File: src/rtl/mips_regfile_pkg.sv
// Shared constants and types for the multi-port MIPS register file.
// Optional build macro: MIPS_REGFILE_BYPASS_EN (write-through read forwarding).
package mips_regfile_pkg;

   localparam int unsigned DEF_DATA_W   = 32;
   localparam int unsigned DEF_NUM_REGS = 32;
   localparam int unsigned DEF_NUM_RD   = 2;

   // Hardwired zero register index
   localparam int unsigned ZERO_REG = 0;

   // Per-register scoreboard state: IDLE = value settled, PEND = write in flight
   typedef enum logic {
      IDLE = 1'b0,
      PEND = 1'b1
   } busyState_e;

endpackage

File: src/rtl/mips_regfile_rdport.sv
// Single combinational read port: register select, zero-register masking and
// optional same-cycle write forwarding (MIPS_REGFILE_BYPASS_EN).
module mips_regfile_rdport
   import mips_regfile_pkg::*;
#(
   parameter int unsigned DATA_W   = DEF_DATA_W,
   parameter int unsigned NUM_REGS = DEF_NUM_REGS,
   parameter int unsigned ADDR_W   = $clog2(NUM_REGS)
) (
   input  logic [ADDR_W-1:0]          rdAddr,
   input  logic [NUM_REGS*DATA_W-1:0] regFlat,
   input  logic [NUM_REGS-1:0]        busyVec,
   input  logic                       wrEn,
   input  logic [ADDR_W-1:0]          wrAddr,
   input  logic [DATA_W-1:0]          wrData,
   output logic [DATA_W-1:0]          rdData,
   output logic                       rdBusy
);

   // Select stored value and busy bit; r0 always reads zero and never busy
   always_comb begin
      rdData = regFlat[int'(rdAddr)*DATA_W +: DATA_W];
      rdBusy = busyVec[rdAddr];
      if (rdAddr == ADDR_W'(ZERO_REG)) begin
         rdData = '0;
         rdBusy = 1'b0;
      end
`ifdef MIPS_REGFILE_BYPASS_EN
      else if (wrEn && (wrAddr == rdAddr)) begin
         rdData = wrData;
         rdBusy = 1'b0;
      end
`endif
   end

`ifndef MIPS_REGFILE_BYPASS_EN
   logic unusedWrSide;
   assign unusedWrSide = ^{wrEn, wrAddr, wrData};
`endif

endmodule

File: src/rtl/mips_regfile_mp.sv
// Multi-port register file with pending-write scoreboard.
// Optional build macro: MIPS_REGFILE_BYPASS_EN (write-through read forwarding).
module mips_regfile_mp
   import mips_regfile_pkg::*;
#(
   parameter int unsigned DATA_W   = DEF_DATA_W,
   parameter int unsigned NUM_REGS = DEF_NUM_REGS,
   parameter int unsigned ADDR_W   = $clog2(NUM_REGS),
   parameter int unsigned NUM_RD   = DEF_NUM_RD
) (
   input  logic                     clk,
   input  logic                     rst_n,
   input  logic [NUM_RD*ADDR_W-1:0] RdAddr,
   output logic [NUM_RD*DATA_W-1:0] RdData,
   output logic [NUM_RD-1:0]        RdBusy,
   input  logic                     IssEn,
   input  logic [ADDR_W-1:0]        IssAddr,
   output logic                     IssReady,
   input  logic                     WrEn,
   input  logic [ADDR_W-1:0]        WrAddr,
   input  logic [DATA_W-1:0]        WrData,
   output logic [ADDR_W:0]          PendCnt
);

   logic [DATA_W-1:0]          regMem [NUM_REGS];
   logic [NUM_REGS*DATA_W-1:0] regFlat;
   busyState_e                 busyQ [NUM_REGS];
   busyState_e                 busyD [NUM_REGS];
   logic [NUM_REGS-1:0]        busyVec;
   logic [ADDR_W:0]            pendCntQ;
   logic [ADDR_W:0]            pendCntD;
   logic                       issAccept;
   logic                       cntInc;
   logic                       cntDec;
   logic                       wrEnFwd;

   // Flatten storage and scoreboard for the read ports
   always_comb begin
      regFlat = '0;
      busyVec = '0;
      for (int unsigned r = 0; r < NUM_REGS; r++) begin
         regFlat[r*DATA_W +: DATA_W] = regMem[r];
         busyVec[r]                  = (busyQ[r] == PEND);
      end
   end

   // Issue handshake: free target, target being retired this edge, or r0
   always_comb begin
      IssReady  = (IssAddr == ADDR_W'(ZERO_REG)) || !busyVec[IssAddr] ||
                  (WrEn && (WrAddr == IssAddr));
      issAccept = IssEn && IssReady;
   end

   // Data storage: writeback updates, r0 stays zero
   always_ff @(posedge clk or negedge rst_n) begin
      if (!rst_n) begin
         for (int unsigned r = 0; r < NUM_REGS; r++) begin
            regMem[r] <= '0;
         end
      end else if (WrEn && (WrAddr != ADDR_W'(ZERO_REG))) begin
         regMem[WrAddr] <= WrData;
      end
   end

   // Scoreboard next state: write retires, accepted issue re-arms (issue wins)
   always_comb begin
      for (int unsigned r = 0; r < NUM_REGS; r++) begin
         busyD[r] = busyQ[r];
      end
      for (int unsigned r = 1; r < NUM_REGS; r++) begin
         if (issAccept && (IssAddr == ADDR_W'(r))) begin
            busyD[r] = PEND;
         end else if (WrEn && (WrAddr == ADDR_W'(r))) begin
            busyD[r] = IDLE;
         end
      end
      // Same-register issue+write on a busy entry counts both ways: net zero
      cntInc   = issAccept && (IssAddr != ADDR_W'(ZERO_REG));
      cntDec   = WrEn && (WrAddr != ADDR_W'(ZERO_REG)) && busyVec[WrAddr];
      pendCntD = pendCntQ + (ADDR_W+1)'(cntInc) - (ADDR_W+1)'(cntDec);
   end

   // Scoreboard and pending-count state registers
   always_ff @(posedge clk or negedge rst_n) begin
      if (!rst_n) begin
         for (int unsigned r = 0; r < NUM_REGS; r++) begin
            busyQ[r] <= IDLE;
         end
         pendCntQ <= '0;
      end else begin
         for (int unsigned r = 0; r < NUM_REGS; r++) begin
            busyQ[r] <= busyD[r];
         end
         pendCntQ <= pendCntD;
      end
   end

   assign PendCnt = pendCntQ;

   // Forwarding is suppressed while reset is held so reads stay zero
   assign wrEnFwd = WrEn && rst_n;

   generate
      for (genvar gi = 0; gi < NUM_RD; gi++) begin : g_rdPort
         mips_regfile_rdport #(
            .DATA_W   (DATA_W),
            .NUM_REGS (NUM_REGS),
            .ADDR_W   (ADDR_W)
         ) u_rdPort (
            .rdAddr  (RdAddr[gi*ADDR_W +: ADDR_W]),
            .regFlat (regFlat),
            .busyVec (busyVec),
            .wrEn    (wrEnFwd),
            .wrAddr  (WrAddr),
            .wrData  (WrData),
            .rdData  (RdData[gi*DATA_W +: DATA_W]),
            .rdBusy  (RdBusy[gi])
         );
      end
   endgenerate

endmodule

File: config.mk
export PLATFORM = ihp-sg13g2
export DESIGN_NAME = mips_regfile_mp
export DESIGN_NICKNAME = d
export VERILOG_FILES = /design/src/rtl/mips_regfile_pkg.sv /design/src/rtl/mips_regfile_rdport.sv /design/src/rtl/mips_regfile_mp.sv
export SDC_FILE = /design/constraint.sdc
export NUM_CORES = 2
export LEC_CHECK = 0
export BUFFER_PORTS_ARGS = -buffer_cell sg13g2_buf_2
export CAP_MARGIN = 20
export CORE_AREA = 20 20 432 435
export DETAILED_ROUTE_END_ITERATION = 8
export DIE_AREA = 0 0 452 455
export GPL_TIMING_DRIVEN = 1
export HOLD_SLACK_MARGIN = 0.03
export PLACE_DENSITY = 0.8
export SLEW_MARGIN = 20
export SYNTH_ARGS = -nofsm -noshare
export SYNTH_HDL_FRONTEND = slang
export SYNTH_SLANG_ARGS = --single-unit
File: constraint.sdc
create_clock -name clk -period 4.2 [get_ports clk]
set_input_delay 0 -clock clk [delete_from_list [all_inputs] [get_ports clk]]
set_output_delay 0 -clock clk [all_outputs]
set_load 0.005 [all_outputs]
* Word level (Yosys, flattened, before mapping)
Index checks and enable logic that the tools add are counted.
** Word-level totals
- Flip-flop bits (word level) :: 1061
- Input port bits :: 56
- Output and inout port bits :: 73
** Operators by class
- Add/subtract/negate cells :: 2
- Order comparisons :: 6
- Eq/ne operators :: 63
- Shifts and indexed selects :: 2
- Multiplexer cells :: 77
- Bitwise gates (word level) :: 1
- Reductions and logical operators :: 107
** Operators by type and width (number)
- variable part select 1024 x 11 -> 32 bit :: 2
- bitwise mux 1024 bit :: 1
- demux 32 bit (select 5 bit) :: 1
- == test 5 bit (second input constant) :: 32
- 2-to-1 mux 32 bit :: 3
- == test 5 x 4 -> 1 bit (second input constant) :: 16
- logical AND 1 bit :: 68
- 2-to-1 mux 1 bit :: 68
- nonzero test 2 bit :: 31
- == test 5 x 3 -> 1 bit (second input constant) :: 8
- < comparator 5 x 6 -> 1 bit (second input constant) :: 4
- binary-select mux 1 bit (select 5 bit) :: 4
- == test 5 x 2 -> 1 bit (second input constant) :: 4
- logical NOT 5 bit :: 3
- == test 5 x 1 -> 1 bit (second input constant) :: 2
- nonzero test 5 bit :: 2
- adder 6 x 1 -> 6 bit :: 1
- greater-or-equal comparator 6 bit (second input constant) :: 1
- < comparator 6 x 1 -> 1 bit (second input constant) :: 1
- NOT 5 -> 6 bit :: 1
- subtractor 6 x 1 -> 6 bit :: 1
- == test 5 bit :: 1
- logical OR 1 bit :: 2
- logical NOT 1 bit :: 1

* Depth between registers and ports, before layout
- Depth in word-level cells :: 9
- Depth in mapped cells :: 13

* Hierarchy
A second synthesis with hierarchy kept.
** Second synthesis, totals
- Cell total of the unflattened synthesis :: 4119
- Area, all modules :: 106069.3 um^2
** By module, submodules not included
- mips_regfile_mp :: instances 1, cells an instance 2575, area an instance 74183.5 um^2
- mips_regfile_rdport :: instances 2, cells an instance 772, area an instance 15942.9 um^2

* Worst setup path after synthesis
No wires, ideal clock.
- Kind :: reg2reg
- Start point :: register busyQ[28] in the netlist's numbering
- End point :: register pendCntQ[2], in the netlist PendCnt[2]
- Data arrival time :: 1.318 ns
- Slack :: 2.758 ns
- Cell stages (with the launch flop) :: 12
- Path buffers :: 3
- Cell sequence :: dfrbpq_1 -> buf_1 -> mux2_1 -> mux2_1 -> a221oi_1 -> nand4_1 -> o21ai_1 -> buf_2 -> and3_1 -> buf_2 -> mux2_1 -> xor2_1
** On the way
- Word-level cells in the longest chain between the ends :: 9
- Elaborated cells between the ends (all ways) :: 12
- Classes of those cells :: add/sub (2); mux (4); reduce/logical (6)
** Ends and longest elaborated chain
- start, declared :: line mips_regfile_mp.sv:27 : busyState_e busyQ [NUM_REGS];
- start signal, assigned by index :: line mips_regfile_mp.sv:92 : busyQ[r] <= busyD[r];
- binary-select mux 1 bit (select 5 bit) :: line mips_regfile_mp.sv:49 : IssReady = (IssAddr == ADDR_W'(ZERO_REG)) || !busyVec[IssAddr] ||
- 2-to-1 mux 1 bit (not written as such) :: line mips_regfile_mp.sv:49
- logical NOT 1 bit :: line mips_regfile_mp.sv:49
- logical OR 1 bit (2 in series) :: line mips_regfile_mp.sv:49
- logical AND 1 bit :: line mips_regfile_mp.sv:51 : issAccept = IssEn && IssReady;
- logical AND 1 bit :: line mips_regfile_mp.sv:78 : cntInc = issAccept && (IssAddr != ADDR_W'(ZERO_REG));
- adder 6 x 1 -> 6 bit :: line mips_regfile_mp.sv:80 : pendCntD = pendCntQ + (ADDR_W+1)'(cntInc) - (ADDR_W+1)'(cntDec);
- subtractor 6 x 1 -> 6 bit * :: line mips_regfile_mp.sv:80
- via pendCntD[2] :: line mips_regfile_mp.sv:31 : logic [ADDR_W:0] pendCntD;
- end signal, assigned :: line mips_regfile_mp.sv:94 : pendCntQ <= pendCntD;
- end, declared :: line mips_regfile_mp.sv:30 : logic [ADDR_W:0] pendCntQ;
The timed path passes the listed nets; every way through them passes the cells marked *. The select of a mux whose other input is x is not followed.
A chain may end at the register's enable or synchronous reset.

* Final worst setup path
- Start point :: input port RdAddr[0]
- End point :: output port RdData[13]
** On the way
- Word-level cells in the longest chain between the ends :: 2
- Elaborated cells between the ends (all ways) :: 3
- Classes of those cells :: shift (1); mux (1); reduce/logical (1)
** Ends and longest elaborated chain
- start, declared :: line mips_regfile_mp.sv:13 : input logic [NUM_RD*ADDR_W-1:0] RdAddr,
- variable part select 1024 x 11 -> 32 bit / logical NOT 5 bit (equally long branches) :: line mips_regfile_rdport.sv:22, mips_regfile_rdport.sv:24
- 2-to-1 mux 32 bit * :: line mips_regfile_rdport.sv:24 : if (rdAddr == ADDR_W'(ZERO_REG)) begin
- end, declared :: line mips_regfile_mp.sv:14 : output logic [NUM_RD*DATA_W-1:0] RdData,
Every way passes the cells marked *; elsewhere a longest branch is shown, timed or not.

==> impl_metrics.tcl <==
set metrics [dict create \
    post_cts.resized_instances 0 \
    internal-power_mw 24.5 \
    crit_path_start_kind "primary input" \
    ctsHoldBuffers 41 \
    yosys.area.top_type "sg13g2_dfrbpq_1" \
    worst_slack_ns 1.65 \
    floorplan.die.width_um 452 \
    detail_route.wl_per_cell_um 56.0 \
    cellPowerDensity_nw_per_um2 270 \
    drtIter0Drc 2639 \
    core_area_um2 170000 \
    drcViolationCount 0 \
    timing.reg2reg.setup_slack_ns 2.13 \
    synth_top_cells_by_area "sg13g2_dfrbpq_1, sg13g2_mux4_1, sg13g2_mux2_1, sg13g2_buf_1, sg13g2_buf_2" \
    dr.pass1.iters 6 \
    post_cts_repair_timing_setup_buffer_count 0 \
    pwr-share-comb_pct 13.4 \
    synth_cells 3636 \
    portBuffers 128 \
    final-hold-violation-count 0 \
    ant_nets 0 \
    peakVddDrop_mv 4.74 \
    fin_crit_sh_pct 60.6 \
    status "finished, violations left" \
    post_route_cells_drive_above_1_share_pct 7.85 \
    wire_length_of_the_first_global_routing_pass_um 335000 \
    setup.worst_path.end_class "primary output" \
    die_area_um2 206000 \
    gr-usage-all-layers_pct 14.3 \
    grt_setup_unrepaired "false" \
    ys_seq_elements 1029 \
    number_of_global_route_vias_before_repair 37400 \
    placementRows 109 \
    clk_transition_reported_paths_ns 0.02 \
    critical_path_class "primary input to primary output" \
    finalWeightedCongestion 0.538 \
    worst_slew_margin_rel_pct 53.8 \
    sw_share_pct 19.0 \
    cts-buffers-inserted 178 \
    insertion_delay_ns 0.41 \
    fmax_ghz 0.393 \
    power.sequential.fraction_pct 55.8 \
    maximum_number_of_pins_on_one_net_before_global_route_repair 17 \
    area_delta_synth_final_pct 10.9 \
    totalPowerFinal_mw 30.3 \
    synthesis.area_um2 101000 \
    route.detailed.vias_per_inst 8.65 \
    design.portCount 129 \
    detailed_place_hpwl_um 172000 \
    grt_overflow 0 \
    timing_max_transition_violations_final 0 \
    cts_buffer_depth 4 \
    max_cap_viols 0 \
    cp_max_fo 8 \
    timing.clock.skew_ns 0.00511 \
    nets 4235 \
    detailedPlace.worstSlack_ns 1.74 \
    start_util_pct 59.6 \
    synthDistinctLibCells 32 \
    finalCriticalPeriod_ns 2.55 \
    synth.yosys.warnings 1 \
    finalSetupViolCount 0 \
    tightestPinTransition_ns 1.16 \
    diodes 0 \
    num_tap_cells 0 \
    drv_fanout 1 \
    synth_top_area_share_pct 49.9 \
    clock-root-buffer "sg13g2_buf_16" \
    synth.avg_cell_area_um2 27.8 \
    setup_tns_ns 0 \
    drt_wl_total_um 234000 \
    cts_num_sinks 1029 \
    cellLeakagePower_nw 4590 \
    cts.htree.levels 5 \
    clockPowerShare_pct 30.8 \
    syn_nets 3692 \
    synth_seq_area_share_pct 49.9 \
    routed-via-count 36200 \
    cts_tree "done" \
    die_h_um 455 \
    net-switching-power_mw 5.74 \
    required_ns 4.20 \
    yosys_most_used_dff "sg13g2_dfrbpq_1" \
    violations_in_the_final_reports "fanout limit" \
    worst_hold_path_type "primary input to flop" \
    cp_data_arrival_time_ns 2.55 \
    antenna_found_initial 0 \
]
==> worst paths after layout <==
kind,cells past startpoint,start,endpoint
worst max-delay path,10,RdAddr[0],RdData[13]
worst min-delay path,5,WrEn,PendCnt[0]
worst max register to register,10,busyQ[21],busyQ[24]
worst min register to register,1,PendCnt[5],PendCnt[5]
max in group asynchronous,8,rst_n,regFlat[1000]
min in group asynchronous,2,rst_n,PendCnt[5]
==> critical path, stage by stage <==
cell,delay [ns]
sg13g2_buf_2,0.13
sg13g2_buf_1,0.23
sg13g2_buf_1,0.37
sg13g2_buf_1,0.32
sg13g2_buf_1,0.39
sg13g2_mux4_1,0.32
sg13g2_mux4_1,0.23
sg13g2_a22oi_1,0.33
sg13g2_inv_1,0.08
sg13g2_buf_2,0.12
==> state kept, by name, summed over array words and instances, names as in the netlist <==
name and cells:
regFlat 992, busyQ 31, PendCnt 6
==> metal layers <==
layer	vias to the layer above	wire (µm)	GRT usage, %
Metal4	75	10500	0.631
Metal1	16500	-	-
Metal2	18300	113000	33.1
Metal3	1340	110000	24.2
Metal5	-	757	0.0413
==> cells in the mapped netlist, drive strengths merged (5+ instances only) <==
cell,instances
mux4,600
or2,9
inv,81
nor2b,12
a21oi,5
xnor2,6
nand2,17
and2,6
xor2,6
dfrbpq,1029
a22oi,92
nand2b,15
mux2,1124
nor2,36
o21ai,68
buf,507
==> final cells by class <==
| type | instances | area (µm²) |
|---|---|---|
| Fill cell | 6695 | 57600 |
| Multi-Input combinational cell | 2019 | 46100 |
| Sequential cell | 1029 | 50400 |
| Clock inverter | 2 | 12.7 |
| Clock buffer | 179 | 8120 |
| Timing Repair Buffer | 870 | 6950 |
| Inverter | 81 | 441 |
==> cell families after synthesis <==
kind of cell    Yosys count  synth area share (%)
simple gates            115                 0.991
flops                  1029                  49.9
buf+inv                 588                  4.48
xor+xnor                 12                 0.172
compound gates          168                  1.69
mux                    1724                  42.8
==> metrics by stage <==
step	hold WS, ns	instances	util [%]	area (µm²)
floorplan	0.0970	3636	-	101000
global route	0.0904	4180	66.0	112000
global placement	0.208	3958	60.9	103000
finish	0.138	4180	66.0	112000
CTS	0.0615	4180	66.0	112000
detailed placement	0.217	3958	60.9	103000
==> layout by cell type (no fill, tap or decap), drive strengths merged <==
cell type / instances
nand2: 17
inv: 83
nor3: 3
or3: 1
xor2: 6
and3: 3
nand2b: 15
dlygate4sd3: 41
mux2: 1124
o21ai: 68
nand3b: 1
and2: 6
dfrbpq: 1029
or2: 9
nand4: 4
nor2b: 12
nor2: 36
a221oi: 3
nor4: 3
mux4: 600
nand3: 4
and4: 1
xnor2: 6
buf: 1008
a22oi: 92
a21oi: 5
==> power groups by stage <==
stage	combinational (mW)	sequential, mW	clock, mW
after floorplan	3.06	16.5	0
after global placement	3.84	16.8	0
after detailed placement	3.95	16.9	0
after CTS	4.02	16.9	9.26
after global routing	4.28	17.0	9.63
final	4.05	16.9	9.32
Power figures use the tool's default switching activity.
